[src/rtl/alarm_pkg.sv]
// Shared alarm definitions: FSM state codes and the 20 ms tick timing constants
// used by both the alarm timer and the arming sequencer.
package alarm_pkg;

    localparam int STATE_W = 3;

    typedef enum logic [STATE_W-1:0] {
        DISARMED = 3'd0,
        EXIT     = 3'd1,
        ARMED    = 3'd2,
        ENTRY    = 3'd3,
        ALARM    = 3'd4
    } state_t;

    // The timer derives its tick period from these, so delays in seconds stay exact.
    localparam int CLK_HZ      = 50_000_000;
    localparam int TICK_MS     = 20;
    localparam int TICK_CLKS   = (CLK_HZ / 1000) * TICK_MS;
    localparam int TICKS_PER_S = 1000 / TICK_MS;

    localparam int DEFAULT_CNT_W         = 14;
    localparam int DEFAULT_EXIT_TICKS    = 30 * TICKS_PER_S;
    localparam int DEFAULT_ENTRY_TICKS   = 15 * TICKS_PER_S;
    localparam int DEFAULT_ALARM_TICKS   = 180 * TICKS_PER_S;

    function automatic logic is_armed_state(input state_t s);
        return (s == EXIT) || (s == ARMED) || (s == ENTRY);
    endfunction

endpackage

[src/rtl/tick_consumer.sv]
// Consumer side of the latched tick handshake: acknowledges each tick once and
// strobes tick_seen in the cycle the tick is taken.
module tick_consumer (
    input  logic clk,
    input  logic rst,
    input  logic tick,
    output logic tick_ack,
    output logic tick_seen
);

    // Handshake: a tick is taken in any cycle with tick=1 and tick_ack=0; tick_ack
    // is then high for exactly the next cycle, during which tick is not taken again.
    // A producer still holding tick in the cycle after tick_ack delivers a new tick.
    assign tick_seen = tick & ~tick_ack;

    always_ff @(posedge clk or posedge rst) begin
        if (rst) begin
            tick_ack <= 1'b0;
        end else begin
            tick_ack <= tick_seen;
        end
    end

endmodule

[src/rtl/alarm_arm_sequencer.sv]
// Alarm arming sequencer: consumes 20 ms ticks and runs the exit-delay / armed /
// entry-delay / siren state machine with a shared countdown register.
module alarm_arm_sequencer
    import alarm_pkg::*;
#(
    parameter int CNT_W       = DEFAULT_CNT_W,
    parameter int EXIT_TICKS  = DEFAULT_EXIT_TICKS,
    parameter int ENTRY_TICKS = DEFAULT_ENTRY_TICKS,
    parameter int ALARM_TICKS = DEFAULT_ALARM_TICKS
) (
    input  logic               clock50,
    input  logic               Mr,
    input  logic               tick,
    output logic               tick_ack,
    input  logic               arm_req,
    input  logic               disarm_req,
    input  logic               sensor,
    output logic [STATE_W-1:0] state,
    output logic               armed_led,
    output logic               siren,
    output logic [CNT_W-1:0]   countdown
);

    localparam logic [CNT_W-1:0] EXIT_LOAD  = CNT_W'(EXIT_TICKS);
    localparam logic [CNT_W-1:0] ENTRY_LOAD = CNT_W'(ENTRY_TICKS);
    localparam logic [CNT_W-1:0] ALARM_LOAD = CNT_W'(ALARM_TICKS);
    localparam logic [CNT_W-1:0] CNT_ONE    = CNT_W'(1);

    logic             tick_seen;
    state_t           state_r;
    state_t           state_nxt;
    logic [CNT_W-1:0] cnt_r;
    logic [CNT_W-1:0] cnt_nxt;
    logic             tick_dec;
    logic             cnt_last;

    tick_consumer u_tick_consumer (
        .clk       (clock50),
        .rst       (Mr),
        .tick      (tick),
        .tick_ack  (tick_ack),
        .tick_seen (tick_seen)
    );

    // A counter already at zero ignores ticks rather than wrapping.
    assign tick_dec = tick_seen && (cnt_r != '0);
    assign cnt_last = (cnt_r == CNT_ONE);

    always_comb begin
        state_nxt = state_r;
        cnt_nxt   = cnt_r;
        if (disarm_req) begin
            state_nxt = DISARMED;
            cnt_nxt   = '0;
        end else begin
            case (state_r)
                DISARMED: begin
                    if (arm_req) begin
                        state_nxt = EXIT;
                        cnt_nxt   = EXIT_LOAD;
                    end
                end
                EXIT: begin
                    if (tick_dec) begin
                        if (cnt_last) begin
                            state_nxt = ARMED;
                            cnt_nxt   = '0;
                        end else begin
                            cnt_nxt = cnt_r - CNT_ONE;
                        end
                    end
                end
                ARMED: begin
                    if (sensor) begin
                        state_nxt = ENTRY;
                        cnt_nxt   = ENTRY_LOAD;
                    end
                end
                ENTRY: begin
                    if (tick_dec) begin
                        if (cnt_last) begin
                            state_nxt = ALARM;
                            cnt_nxt   = ALARM_LOAD;
                        end else begin
                            cnt_nxt = cnt_r - CNT_ONE;
                        end
                    end
                end
                ALARM: begin
                    // Siren timeout re-arms; a sensor still active re-enters ENTRY from ARMED.
                    if (tick_dec) begin
                        if (cnt_last) begin
                            state_nxt = ARMED;
                            cnt_nxt   = '0;
                        end else begin
                            cnt_nxt = cnt_r - CNT_ONE;
                        end
                    end
                end
                default: begin
                    state_nxt = DISARMED;
                    cnt_nxt   = '0;
                end
            endcase
        end
    end

    always_ff @(posedge clock50 or posedge Mr) begin
        if (Mr) begin
            state_r   <= DISARMED;
            cnt_r     <= '0;
            armed_led <= 1'b0;
            siren     <= 1'b0;
        end else begin
            state_r   <= state_nxt;
            cnt_r     <= cnt_nxt;
            armed_led <= is_armed_state(state_nxt);
            siren     <= (state_nxt == ALARM);
        end
    end

    assign state     = state_r;
    assign countdown = cnt_r;

endmodule
[config.mk]
export PLATFORM = asap7
export DESIGN_NAME = alarm_arm_sequencer
export DESIGN_NICKNAME = d
export VERILOG_FILES = /design/src/rtl/alarm_pkg.sv /design/src/rtl/tick_consumer.sv /design/src/rtl/alarm_arm_sequencer.sv
export SDC_FILE = /design/constraint.sdc
export NUM_CORES = 1
export LEC_CHECK = 0
export ABC_CLOCK_PERIOD_IN_PS = 260
export BUFFER_PORTS_ARGS = -buffer_cell BUFx2_ASAP7_75t_R
export CAP_MARGIN = 15
export CELL_PAD_IN_SITES_DETAIL_PLACEMENT = 0
export CELL_PAD_IN_SITES_GLOBAL_PLACEMENT = 2
export CORE_ASPECT_RATIO = 1.2
export CORE_MARGIN = 0.5
export CORE_UTILIZATION = 39
export CORNER = BC
export CTS_BUF_LIST = BUFx4_ASAP7_75t_R
export CTS_CLUSTER_SIZE = 24
export DETAILED_ROUTE_END_ITERATION = 8
export PLACE_DENSITY_LB_ADDON = 0.1
export SYNTH_ARGS = -nofsm -noshare
export SYNTH_HDL_FRONTEND = slang
export SYNTH_SLANG_ARGS = --single-unit
[constraint.sdc]
# times in ps, capacitances in fF
create_clock -name clock50 -period 260 [get_ports clock50]
set_clock_uncertainty 20 [all_clocks]
set_input_delay 0 -clock clock50 [delete_from_list [all_inputs] [get_ports clock50]]
set_output_delay 0 -clock clock50 [all_outputs]
set_load 2 [all_outputs]
[asap7_excerpts/config.mk]
# From asap7/config.mk (excerpt)
# A value set with ?= is a default, which the design's own settings replace.
export DONT_USE_CELLS          = *x1p*_ASAP7* *xp*_ASAP7*
export DONT_USE_CELLS          += SDF* ICG*
export PLACE_DENSITY ?= 0.60
export MIN_ROUTING_LAYER       ?= M2
export MIN_CLK_ROUTING_LAYER   ?= M4
export MAX_ROUTING_LAYER       ?= M7
[asap7_excerpts/tech.lef]
# From asap7/lef/asap7_tech_1x_201209.lef (excerpt)
LAYER M1
  TYPE ROUTING ;
  DIRECTION VERTICAL ;
  PITCH 0.036 ;
  WIDTH 0.018 ;
END M1
LAYER M2
  TYPE ROUTING ;
  DIRECTION HORIZONTAL ;
  WIDTH 0.018 ;
  PITCH 0.045 0.036 ;
END M2
LAYER M3
  TYPE ROUTING ;
  DIRECTION VERTICAL ;
  PITCH 0.036 ;
  WIDTH 0.018 ;
END M3
LAYER M4
  TYPE ROUTING ;
  DIRECTION HORIZONTAL ;
  PITCH 0.048 ;
  WIDTH 0.024 ;
END M4
LAYER M5
  TYPE ROUTING ;
  DIRECTION VERTICAL ;
  PITCH 0.048 ;
  WIDTH 0.024 ;
END M5
LAYER M6
  TYPE ROUTING ;
  DIRECTION HORIZONTAL ;
  PITCH 0.064 ;
  WIDTH 0.032 ;
END M6
LAYER M7
  TYPE ROUTING ;
  DIRECTION VERTICAL ;
  PITCH 0.064 ;
  WIDTH 0.032 ;
  TYPE ROUTING ;
  DIRECTION VERTICAL ;
END M7
# From asap7/lef/asap7sc7p5t_28_R_1x_220121a.lef (excerpt)
SITE asap7sc7p5t
  CLASS CORE ;
  SIZE 0.054 BY 0.270 ;
END asap7sc7p5t
[asap7_excerpts/setRC.tcl]
# From asap7/setRC.tcl (excerpt)
# Resistance in kohm and capacitance in fF, per um of wire. Final timing uses extracted values instead.
set_layer_rc -layer M2 -resistance 4.62311E-02 -capacitance 1.84542E-01
set_layer_rc -layer M3 -resistance 3.63251E-02 -capacitance 1.53955E-01
set_layer_rc -layer M4 -resistance 2.03083E-02 -capacitance 1.89434E-01
set_layer_rc -layer M5 -resistance 1.93005E-02 -capacitance 1.71593E-01
set_layer_rc -layer M6 -resistance 1.18619E-02 -capacitance 1.76146E-01
set_layer_rc -layer M7 -resistance 1.25311E-02 -capacitance 1.47030E-01
set_wire_rc -signal -resistance 3.23151E-02 -capacitance 1.73323E-01
set_wire_rc -clock -resistance 5.13971E-02 -capacitance 1.44549E-01
[asap7_excerpts/cells.lib]
/* Parts of the Liberty data used for synthesis and timing (excerpt, values as in the source).
   Cells: for some kinds of gate, the type with the most instances after synthesis (run 1). It also
   covers part of the worst setup path after synthesis (run 1). Some of that path's arcs have their
   delay table, with only the index points near the path's slews and loads. Where several tables fit
   an arc's edges, the slowest sets its delay; tables that set no delay on this path are left out.
   The other tables are samples, cut to their first index points. All files have the units and
   conditions of the first. Other cells, attributes and tables are omitted. */
/* asap7/lib/NLDM/asap7sc7p5t_AO_RVT_FF_nldm_211120.lib.gz */
library (asap7sc7p5t_AO_RVT_FF_nldm_211120) {
  delay_model : table_lookup;
  capacitive_load_unit (1,ff);
  leakage_power_unit : "1pW";
  time_unit : "1ps";
  voltage_unit : "1V";
  input_threshold_pct_fall : 50;
  input_threshold_pct_rise : 50;
  nom_temperature : 0;
  nom_voltage : 0.77;
  output_threshold_pct_fall : 50;
  output_threshold_pct_rise : 50;
  slew_lower_threshold_pct_fall : 10;
  slew_lower_threshold_pct_rise : 10;
  slew_upper_threshold_pct_fall : 90;
  slew_upper_threshold_pct_rise : 90;
  operating_conditions (PVT_0P77V_0C) {
    process : 1;
    temperature : 0;
    voltage : 0.77;
  }
  lu_table_template (delay_template_7x7_x1) {
    variable_1 : input_net_transition;
    variable_2 : total_output_net_capacitance;
  }
  cell (AO211x2_ASAP7_75t_R) {
    area : 0.23328;
    pin (Y) {
      direction : output;
      function : "(A1 * A2) + (B) + (C)";
      max_capacitance : 92.16;
      timing () {
        related_pin : "B";
        timing_sense : positive_unate;
        timing_type : combinational;
        when : "(A1 * !A2 * !C)";
        cell_rise (delay_template_7x7_x1) {
          index_1 ("10, 20");
          index_2 ("1.44, 2.88");
          values ( \
            "18.7675, 21.3153", \
            "21.8675, 24.4026" \
          );
        }
      }
    }
    pin (A1) {
      direction : input;
      capacitance : 0.99904;
      rise_capacitance : 0.983469;
      fall_capacitance : 0.99904;
    }
    pin (A2) {
      direction : input;
      capacitance : 0.946684;
      rise_capacitance : 0.937693;
      fall_capacitance : 0.946684;
    }
    pin (B) {
      direction : input;
      capacitance : 0.903784;
      rise_capacitance : 0.888468;
      fall_capacitance : 0.903784;
    }
    pin (C) {
      direction : input;
      capacitance : 0.944065;
      rise_capacitance : 0.944065;
      fall_capacitance : 0.942056;
    }
  }
  cell (AO32x1_ASAP7_75t_R) {
    area : 0.11664;
    pin (Y) {
      direction : output;
      function : "(A1 * A2 * A3) + (B1 * B2)";
      max_capacitance : 46.08;
      timing () {
        related_pin : "B1";
        timing_sense : positive_unate;
        timing_type : combinational;
        when : "(A1 * A2 * !A3 * B2)";
        cell_rise (delay_template_7x7_x1) {
          index_1 ("5, 10");
          index_2 ("0.72, 1.44");
          values ( \
            "16.8329, 19.613", \
            "18.3232, 21.0975" \
          );
        }
      }
    }
    pin (A1) {
      direction : input;
      capacitance : 0.555933;
      rise_capacitance : 0.551033;
      fall_capacitance : 0.555933;
    }
    pin (A2) {
      direction : input;
      capacitance : 0.469737;
      rise_capacitance : 0.469737;
      fall_capacitance : 0.466388;
    }
    pin (A3) {
      direction : input;
      capacitance : 0.517448;
      rise_capacitance : 0.517448;
      fall_capacitance : 0.513832;
    }
    pin (B1) {
      direction : input;
      capacitance : 0.485909;
      rise_capacitance : 0.485159;
      fall_capacitance : 0.485909;
    }
    pin (B2) {
      direction : input;
      capacitance : 0.443089;
      rise_capacitance : 0.443089;
      fall_capacitance : 0.437955;
    }
  }
}
/* asap7/lib/NLDM/asap7sc7p5t_INVBUF_RVT_FF_nldm_220122.lib.gz */
library (asap7sc7p5t_INVBUF_RVT_FF_nldm_211120) {
  lu_table_template (delay_template_7x7_x1) {
    variable_1 : input_net_transition;
    variable_2 : total_output_net_capacitance;
  }
  cell (BUFx4f_ASAP7_75t_R) {
    area : 0.11664;
    pin (Y) {
      direction : output;
      function : "A";
      max_capacitance : 184.32;
      timing () {
        related_pin : "A";
        timing_sense : positive_unate;
        timing_type : combinational;
        cell_rise (delay_template_7x7_x1) {
          index_1 ("5, 10");
          index_2 ("2.88, 5.76, 11.52, 23.04");
          values ( \
            "12.3425, 14.6753, 18.7598, 26.5801", \
            "13.8758, 16.171, 20.2855, 28.1012" \
          );
        }
      }
    }
    pin (A) {
      direction : input;
      capacitance : 1.08995;
      rise_capacitance : 1.08995;
      fall_capacitance : 1.08939;
    }
  }
  cell (INVx1_ASAP7_75t_R) {
    area : 0.04374;
    leakage_power () {
      value : 32.6162;
    }
    pin (Y) {
      direction : output;
      function : "!A";
      max_capacitance : 46.08;
    }
    pin (A) {
      direction : input;
      capacitance : 0.683716;
      rise_capacitance : 0.683678;
      fall_capacitance : 0.683716;
    }
  }
}
/* asap7/lib/NLDM/asap7sc7p5t_OA_RVT_FF_nldm_211120.lib.gz */
library (asap7sc7p5t_OA_RVT_FF_nldm_211120) {
  lu_table_template (delay_template_7x7_x1) {
    variable_1 : input_net_transition;
    variable_2 : total_output_net_capacitance;
  }
  cell (OA22x2_ASAP7_75t_R) {
    area : 0.1458;
    pin (Y) {
      direction : output;
      function : "(A1 * B1) + (A1 * B2) + (A2 * B1) + (A2 * B2)";
      max_capacitance : 92.16;
      timing () {
        related_pin : "B2";
        timing_sense : positive_unate;
        timing_type : combinational;
        when : "(A1 * !A2 * !B1)";
        cell_rise (delay_template_7x7_x1) {
          index_1 ("5, 10, 20, 40");
          index_2 ("1.44, 2.88");
          values ( \
            "16.3775, 18.9267", \
            "17.3118, 19.8696", \
            "19.156, 21.7058", \
            "21.9606, 24.5737" \
          );
        }
      }
    }
    pin (A1) {
      direction : input;
      capacitance : 0.610814;
      rise_capacitance : 0.603169;
      fall_capacitance : 0.610814;
    }
    pin (A2) {
      direction : input;
      capacitance : 0.649591;
      rise_capacitance : 0.649288;
      fall_capacitance : 0.649591;
    }
    pin (B1) {
      direction : input;
      capacitance : 0.563203;
      rise_capacitance : 0.563203;
      fall_capacitance : 0.562858;
    }
    pin (B2) {
      direction : input;
      capacitance : 0.618206;
      rise_capacitance : 0.618206;
      fall_capacitance : 0.611621;
    }
  }
}
/* asap7/lib/NLDM/asap7sc7p5t_SIMPLE_RVT_FF_nldm_211120.lib.gz */
library (asap7sc7p5t_SIMPLE_RVT_FF_nldm_250407) {
  lu_table_template (delay_template_7x7) {
    variable_1 : input_net_transition;
    variable_2 : total_output_net_capacitance;
  }
  power_lut_template (power_template_7x7) {
    variable_1 : input_transition_time;
    variable_2 : total_output_net_capacitance;
  }
  cell (AND3x1_ASAP7_75t_R) {
    area : 0.08748;
    cell_leakage_power : 64.4823;
    leakage_power () {
      value : 64.4823;
    }
    pin (Y) {
      direction : output;
      function : "(A * B * C)";
      max_capacitance : 46.08;
      internal_power () {
        related_pin : "C";
        rise_power (power_template_7x7) {
          index_1 ("5, 10");
          index_2 ("0.72, 1.44");
          values ( \
            "0.362125, 0.371959", \
            "0.351447, 0.361175" \
          );
        }
      }
    }
    pin (A) {
      direction : input;
      capacitance : 0.653322;
      rise_capacitance : 0.652422;
      fall_capacitance : 0.653322;
    }
    pin (B) {
      direction : input;
      capacitance : 0.612447;
      rise_capacitance : 0.612447;
      fall_capacitance : 0.601276;
    }
    pin (C) {
      direction : input;
      capacitance : 0.645417;
      rise_capacitance : 0.645417;
      fall_capacitance : 0.633478;
    }
  }
  cell (AND4x2_ASAP7_75t_R) {
    area : 0.11664;
    pin (Y) {
      direction : output;
      function : "(A * B * C * D)";
      max_capacitance : 92.16;
      timing () {
        related_pin : "B";
        timing_sense : positive_unate;
        timing_type : combinational;
        cell_rise (delay_template_7x7) {
          index_1 ("10, 20, 40");
          index_2 ("1.44, 2.88, 5.76");
          values ( \
            "26.0284, 29.3006, 34.6245", \
            "28.0405, 31.3066, 36.6259", \
            "31.7898, 35.1173, 40.4947" \
          );
        }
      }
    }
    pin (A) {
      direction : input;
      capacitance : 0.656848;
      rise_capacitance : 0.655768;
      fall_capacitance : 0.656848;
    }
    pin (B) {
      direction : input;
      capacitance : 0.613642;
      rise_capacitance : 0.613642;
      fall_capacitance : 0.602716;
    }
    pin (C) {
      direction : input;
      capacitance : 0.611367;
      rise_capacitance : 0.611367;
      fall_capacitance : 0.600087;
    }
    pin (D) {
      direction : input;
      capacitance : 0.629098;
      rise_capacitance : 0.629098;
      fall_capacitance : 0.616871;
    }
  }
}
/* asap7/lib/NLDM/asap7sc7p5t_SEQ_RVT_FF_nldm_220123.lib */
library (asap7sc7p5t_SEQ_RVT_FF_nldm_220123) {
  lu_table_template (delay_template_7x7) {
    variable_1 : input_net_transition;
    variable_2 : total_output_net_capacitance;
  }
  power_lut_template (passive_power_template_7x1) {
    variable_1 : input_transition_time;
  }
  cell (DFFASRHQNx1_ASAP7_75t_R) {
    area : 0.37908;
    leakage_power () {
      value : 190.671;
    }
    pin (QN) {
      direction : output;
      function : "IQN";
      max_capacitance : 46.08;
      timing () {
        related_pin : "CLK";
        timing_sense : non_unate;
        timing_type : rising_edge;
        cell_rise (delay_template_7x7) {
          index_1 ("5, 10, 20");
          index_2 ("2.88, 5.76, 11.52");
          values ( \
            "46.3054, 55.9834, 72.4464", \
            "47.8334, 57.5094, 74.0094", \
            "50.5411, 60.2201, 76.7139" \
          );
        }
      }
    }
    pin (CLK) {
      direction : input;
      capacitance : 0.503152;
      rise_capacitance : 0.503152;
      fall_capacitance : 0.502958;
      internal_power () {
        when : "(!D * !RESETN * !SETN * !QN)";
        rise_power (passive_power_template_7x1) {
          index_1 ("5, 10");
          values ( \
            "0.3345, 0.32966" \
          );
        }
      }
    }
    pin (D) {
      direction : input;
      capacitance : 0.623429;
      rise_capacitance : 0.623429;
      fall_capacitance : 0.620511;
    }
    pin (RESETN) {
      direction : input;
      capacitance : 0.802909;
      rise_capacitance : 0.802909;
      fall_capacitance : 0.800303;
    }
    pin (SETN) {
      direction : input;
      capacitance : 1.16446;
      rise_capacitance : 1.16211;
      fall_capacitance : 1.16446;
    }
    ff (IQN,IQNN) {
      clear : "!SETN";
      clocked_on : "CLK";
      next_state : "!D";
      preset : "!RESETN";
    }
  }
}
The excerpt's cells in the synthesized netlist (run 1):

Cells by type
* INVx1: number 22, total area 0.962 sq um
* DFFASRHQNx1: number 19, total area 7.203 sq um
* AND3x1: number 18, total area 1.575 sq um
* AO32x1: number 8, total area 0.933 sq um
* AO211x2: number 6, total area 1.400 sq um
* AND4x2: number 5, total area 0.583 sq um
* BUFx4f: number 2, total area 0.233 sq um
* OA22x2: number 1, total area 0.146 sq um
* types not in the excerpt (30): number 99, total area 10.818 sq um
* all cells: number 180, total area 23.853 sq um

Worst setup path after synthesis (run 1), arc by arc:

No wires, ideal clock.

* kind: flip-flop to flip-flop
* launch clock arrival: 0.0 ps

Arc by arc
* DFFASRHQNx1: timing arc CLK -> QN, edges rise -> rise, input slew 0.0 ps, fanout 7, load capacitance 4.72 fF, cell delay 51.0 ps, arrival at the output 51.0 ps
* AND4x1: timing arc A -> Y, edges rise -> rise, input slew 37.9 ps, fanout 5, load capacitance 3.01 fF, cell delay 34.4 ps, arrival at the output 85.4 ps
* AND4x2: timing arc B -> Y, edges rise -> rise, input slew 24.3 ps, fanout 2, load capacitance 1.87 fF, cell delay 29.8 ps, arrival at the output 115.2 ps
* OA22x2: timing arc B2 -> Y, edges rise -> rise, input slew 13.4 ps, fanout 2, load capacitance 1.69 fF, cell delay 18.4 ps, arrival at the output 133.6 ps
* BUFx4f: timing arc A -> Y, edges rise -> rise, input slew 9.7 ps, fanout 10, load capacitance 8.04 fF, cell delay 17.7 ps, arrival at the output 151.3 ps
* AO211x2: timing arc B -> Y, edges rise -> rise, input slew 15.1 ps, fanout 1, load capacitance 0.49 fF, cell delay 18.7 ps, arrival at the output 169.9 ps
* AO32x1: timing arc B1 -> Y, edges rise -> rise, input slew 6.8 ps, fanout 1, load capacitance 0.62 fF, cell delay 17.0 ps, arrival at the output 186.9 ps

* arrival: 186.9 ps
* required time: 225.1 ps
* slack: 38.1 ps

==> results of run 1 <==
[Yosys cell counts, types with 3 or more instances]
cell type	count
INVx1	22
DFFASRHQNx1	19
AND3x1	18
AND2x2	12
OA21x2	10
AO21x1	9
AO32x1	8
AND4x1	7
NAND2x1	7
AO211x2	6
AND4x2	5
AOI211x1	4
BUFx3	4
OAI22x1	4
OR3x1	4
AND5x1	3
AOI21x1	3
BUFx2	3
NOR2x1	3
OAI21x1	3
XNOR2x2	3
[how the worst min path moves through the flow]
stage                     startpoint                        to  slack [ps]  depth (start not counted)
after floorplan                 tick  u_tick_consumer.tick_ack         -12                          2
after global placement          tick  u_tick_consumer.tick_ack           3                          3
after global routing              Mr  u_tick_consumer.tick_ack           1                          6
final                             Mr  u_tick_consumer.tick_ack          -2                          6
after detailed placement        tick  u_tick_consumer.tick_ack           4                          3
after CTS                         Mr  u_tick_consumer.tick_ack         0.4                          6
[critical path, cell delays in order (launching register included)]
cell         delay [ps]
DFFASRHQNx1          57
INVx1                31
AO21x1               25
NOR3x1               39
OR3x1                30
BUFx2                18
OAI22x1              11
[power breakdown]
| part | switching, W | internal (W) | total, W | leakage, nW |
|---|---|---|---|---|
| logic | 0.0000861 | 0.0000786 | 0.000165 | 13.5 |
| registers | 0.0000106 | 0.0000873 | 0.0000979 | 2.04 |
| clock network | 0.0000353 | 0.0000368 | 0.0000721 | 0.304 |
| total | 0.000132 | 0.000203 | 0.000335 | 15.9 |
[flip-flops by register name (all words and copies together), names as in the netlist]
name and count:
countdown 14, state 2, armed_led 1, siren 1
u_tick_consumer.tick_ack 1
[placed cells by master (no fill, tap or decap), drive strengths merged, types with 2 or more instances in the layout]
cell       instances
AO22               2
OA211              2
BUF               57
OAI21              3
INV               24
AND3              18
AOI21              3
NAND2              7
OA21              10
OAI22              4
TIEHI             19
AND4              12
OR3                6
AO32               8
XNOR2              3
NOR2               3
AO21               9
AND2              12
AO211              6
AOI211             4
DFFASRHQN         19
AND5               4
[cell families (layout without fill, tap and decap cells)]
kind of cell | count (synthesis) | after routing | synth area share
flops | 19 | 19 | 0.3020
compound gates | 56 | 56 | 0.3123
buf+inv | 36 | 81 | 0.09535
simple gates | 65 | 65 | 0.2683
xor+xnor | 3 | 3 | 0.02017
other cells | 1 | 19 | 0.001834
[cell type report]
type,instances,share of cell area
sequential,19,0.2424
timing repair buffer,53,0.1364
multi-input combinational,124,0.4823
clock buffer,4,0.01374
tap,62,0.06084
tie,19,0.02797
inverter,24,0.03631
[per-layer routing]
layer | wire length (um) | vias up | track usage
M1 | - | 772 | -
M2 | 207 | 1103 | 0.2030
M3 | 312 | 122 | 0.2251
M4 | 48 | 15 | 0.01438
M5 | 10 | 0 | 0.02087
M6 | 0 | 0 | 0
M7 | 0 | - | 0
[through the flow]
stage / util / hold WS (ps) / total power (W) / cell area [um^2] / setup WS [ps]
after floorplan: - / -12.07 / 0.0002277 / 24.64 / 38.12
after global placement: 0.4765 / 3.220 / 0.0002589 / 28.21 / 24.78
after detailed placement: 0.4765 / 4.269 / 0.0002591 / 28.21 / 23.80
after CTS: 0.5018 / 0.3721 / 0.0003367 / 29.71 / 17.41
after global routing: 0.5018 / 1.261 / 0.0003470 / 29.71 / 10.79
final: 0.5018 / -2.052 / 0.0003348 / 29.71 / 15.00
==> results.json, run 1 <==
{
  "detail_route.vias_per_cell": 6.597,
  "achievable-frequency_mhz": 4082,
  "ys_top_cells_by_area": "DFFASRHQNx1, AND3x1, AO211x2",
  "ys_warnings": 1,
  "critical_path.startpoint": "state[1]",
  "violations": "hold timing",
  "route.detailed.drc": 0,
  "unrepaired_setup_endpoints_after_global_routing": "no",
  "totalNegativeSetupSlack_ps": 0,
  "buffer_ports.inserted": 25,
  "synthDistinctLibCells": 38,
  "tightestPinTransition_ps": 72.01,
  "synthesis.instances": 180,
  "clockRootBuffer": "BUFx4",
  "placement_rows": 31,
  "final_layout_size_suffix_gt1_frac": 0.4362,
  "critPathCapture": "countdown[9]",
  "worstSkewPairLatency_ps": 40,
  "r2r_setup_slack_ps": 15,
  "final_hold_viol_count": 4,
  "startpoint_type": "flop",
  "finalSetupViolations": 0,
  "post_cts_resized": 0,
  "cts_tree": "built",
  "route.antenna.remaining_nets": 0,
  "crit-reg2reg-capture": "countdown[9]",
  "cts_hold_repair.buffers": 15,
  "crit_share_post_route": 0.9423,
  "grt_start_max_net_pins": 20,
  "syn2layout_area_growth_pct": 24.57,
  "slew_headroom": 0.7750,
  "via_count": 2012,
  "i_o_pins": 26,
  "ys_async_sr_fraction": 1.000,
  "syn_avg_cell_area_um2": 0.1325,
  "crit_path_end_kind": "flop",
  "drt_wl_total_um": 579,
  "hpwl_um": 450.8,
  "worst_ep_arrival_time_ps": 251,
  "cp_max_fo": 11,
  "post-cts-setup-buffer-count": 0,
  "avgRoutedWirePerCell_um": 1.898,
  "irDropWorstVdd_v": 0.002929,
  "finalNetCount": 250,
  "maxSlewViolCount": 0,
  "maxCapViolCount": 0,
  "worst_hold_slack_ps": -2.052,
  "fp.coreArea_um2": 59.21,
  "worst_r2r_startpoint": "state[1]",
  "grt_pass1_wl_um": 933,
  "place.detailed.instances": 286,
  "synth_largest_type_area_fraction": 0.3020,
  "cts_max_path_buffers": 2,
  "synth.ff_latch_count": 19,
  "vias_in_the_first_global_route": 1970,
  "start_util": 0.4029,
  "library_cell_with_the_largest_summed_area_after_synthesis": "DFFASRHQNx1",
  "netlist_area_um2": 23.85,
  "numCtsBuffers": 3,
  "reg2reg_depth": 6,
  "timing_worst_setup_path_type": "flop to flop",
  "multiInputGateArea_um2": 14.33,
  "grt_overflow": 0,
  "fp.dieArea_um2": 77.87,
  "total_leakage_power_nw": 15.87,
  "outcome": "finished, violations left",
  "sequential_to_total_area_share_from_yosys_stat": 0.3020,
  "floorplan.die.height_um": 9.567,
  "fill_cells": 336,
  "antenna-diode-count": 0,
  "finalNonFillerCells": 305,
  "postSynth.topFlopCell": "DFFASRHQNx1",
  "gp_congestion": 0.5241,
  "die_width_um": 8.139,
  "power.density_cell_area_nw_per_um2": 11270,
  "global_route.usage.total": 0.09687,
  "seqCellArea_um2": 7.203,
  "drt-pass1-iter-count": 3,
  "cts_max_level": 1,
  "numClockSinks": 19,
  "period_needed_ps": 245.0,
  "hold_path_class": "primary input to asynchronous set/reset pin",
  "detailedRoute.firstIterationViolations": 39,
  "clock_pin_slew_worst_setup_and_hold_paths_ps": 19,
  "critPathRequiredTime_ps": 266
}
Note: power is estimated with default switching activity, not from simulation.
==> run 2, diff against run 1 <==
HOLD_SLACK_MARGIN = 15.0   (was default)
RECOVER_POWER = 100   (was default)
==> run 2 against run 1 <==
  * The run now ends clean
  * Clock power barely moved
  * Non-clock buffer count grew 7
  * Worst hold slack improved by 19 ps
  * Via count up 1.8%
  * First-iteration DRC count fell by 5.1%
  * Die area stayed put
  * Total power up 0.19%
  * Clock-buffer cell count unchanged
  * Register-to-register slack lost 9.8 ps
==> results.json, run 2 (synthesized netlist as in run 1, its figures left out) <==
{
  "timing_worst_setup_path_type": "flop to flop",
  "fp.coreArea_um2": 59.21,
  "via_count": 2048,
  "grt_overflow": 0,
  "die_width_um": 8.139,
  "worst_ep_arrival_time_ps": 262,
  "final_util": 0.5053,
  "drt-pass1-iter-count": 3,
  "avgRoutedWirePerCell_um": 1.885,
  "irDropWorstVdd_v": 0.002929,
  "drt_wl_total_um": 588,
  "detail_route.vias_per_cell": 6.564,
  "worst_hold_slack_ps": 17.10,
  "unrepaired_setup_endpoints_after_global_routing": "no",
  "critPathRequiredTime_ps": 267,
  "post_cts_resized": 0,
  "finalNonFillerCells": 312,
  "layout_commonest_cell": "BUFx2",
  "grt_start_max_net_pins": 20,
  "final_hold_viol_count": 0,
  "start_util": 0.4029,
  "maxSlewViolCount": 0,
  "totalNegativeSetupSlack_ps": 0,
  "cts_tree": "built",
  "fill_cells": 347,
  "cts_max_level": 1,
  "antenna-diode-count": 0,
  "hold_path_class": "primary input to flop",
  "startpoint_type": "flop",
  "syn2layout_area_growth_pct": 25.43,
  "outcome": "finished, final reports clean",
  "slew_headroom": 0.7768,
  "crit_share_post_route": 0.9799,
  "finalSetupViolations": 0,
  "buffer_ports.inserted": 25,
  "placement_rows": 31,
  "tightestPinTransition_ps": 71.42,
  "fp.dieArea_um2": 77.87,
  "global_route.usage.total": 0.09773,
  "numClockSinks": 19,
  "detailedRoute.firstIterationViolations": 37,
  "clock_pin_slew_worst_setup_and_hold_paths_ps": 19,
  "route.detailed.drc": 0,
  "floorplan.die.height_um": 9.567,
  "vias_in_the_first_global_route": 2000,
  "i_o_pins": 26,
  "maxCapViolCount": 0,
  "cp_max_fo": 11,
  "layout_common_cells": "BUFx2, INVx1, DFFASRHQNx1, TIEHIx1, AND3x1",
  "numCtsBuffers": 3,
  "grt_pass1_wl_um": 943,
  "route.antenna.remaining_nets": 0,
  "routedLengthm2_um": 214,
  "period_needed_ps": 254.8,
  "power.density_cell_area_nw_per_um2": 11210,
  "final_layout_size_suffix_gt1_frac": 0.4400,
  "finalNetCount": 257,
  "place.detailed.instances": 286,
  "clockRootBuffer": "BUFx4",
  "total_leakage_power_nw": 15.85,
  "crit_path_end_kind": "flop",
  "largest_reg_flops": 14,
  "gp_congestion": 0.5241,
  "achievable-frequency_mhz": 3925,
  "cts_max_path_buffers": 2,
  "hpwl_um": 450.8,
  "m3_wirelength_um": 318,
  "wl_m4_um": 44,
  "total_power_consumption_of_the_routed_design_w": 0.0003355,
  "worstSkewPairLatency_ps": 40
}
[run 2: cell count changes in the layout (fill, tap and decap cells not counted)]
cell    delta
BUFx3      -7
INVx2      -1
BUFx2     +14
OR3x2      -1
AND5x1     +1
OR3x1      +1
AND5x2     -1
INVx1      +1
[run 2: worst max-delay path, cell delays in order, from the launching register on]
cell	delay (ps)
DFFASRHQNx1	57
INVx1	31
AO21x1	23
NOR3x1	37
OR3x1	29
BUFx2	18
OAI22x1	11
BUFx2	15
[run 2: where the power goes]
group	total [W]	switching, W	internal [W]
clock network	0.0000722	0.0000353	0.0000368
registers	0.0000977	0.0000104	0.0000873
logic	0.000166	0.0000864	0.0000792
total	0.000335	0.000132	0.000203
[run 2: path summary, 6_finish.rpt]
path	from	to	slack [ps]	depth (start not counted)
worst max-delay path	state[1]	countdown[7]	5	7
worst min-delay path	tick	u_tick_consumer.tick_ack	17	8
worst max register to register	state[1]	countdown[7]	5	7
worst min register to register	countdown[9]	countdown[9]	30	1
max in group asynchronous	Mr	countdown[3]	179	8
min in group asynchronous	Mr	u_tick_consumer.tick_ack	23	8
[run 2: through the flow]
step                      worst slack [ps]  instance area [um^2]
after floorplan                      38.12                 24.64
after global placement               24.78                 28.21
after detailed placement             23.80                 28.21
after CTS                            8.237                 30.22
after global routing                 1.244                 29.92
final                                5.231                 29.92
[run 2: cell type report]
class,instances,area [um^2],area share
repair buffers,60,4.461,0.1491
flip-flops and latches,19,7.203,0.2407
clock buffers,4,0.4082,0.01365
inverters,24,1.064,0.03558
well taps,62,1.808,0.06043
tie cells,19,0.8311,0.02778
multi-input cells,124,14.14,0.4727
[run 2: what timing repair did]
action	in CTS	in global routing
setup buffers	0	0
hold buffers	22	0
hold endpoints to repair	38	0
[run 2: layer usage]
layer / track usage / part of all wire / vias up
M1: - / - / 786
M2: 0.2040 / 0.36 / 1143
M3: 0.2280 / 0.54 / 103
M4: 0.01438 / 0.075 / 16
M5: 0.02087 / 0.019 / 0
M6: 0 / 0 / 0
M7: 0 / 0 / -
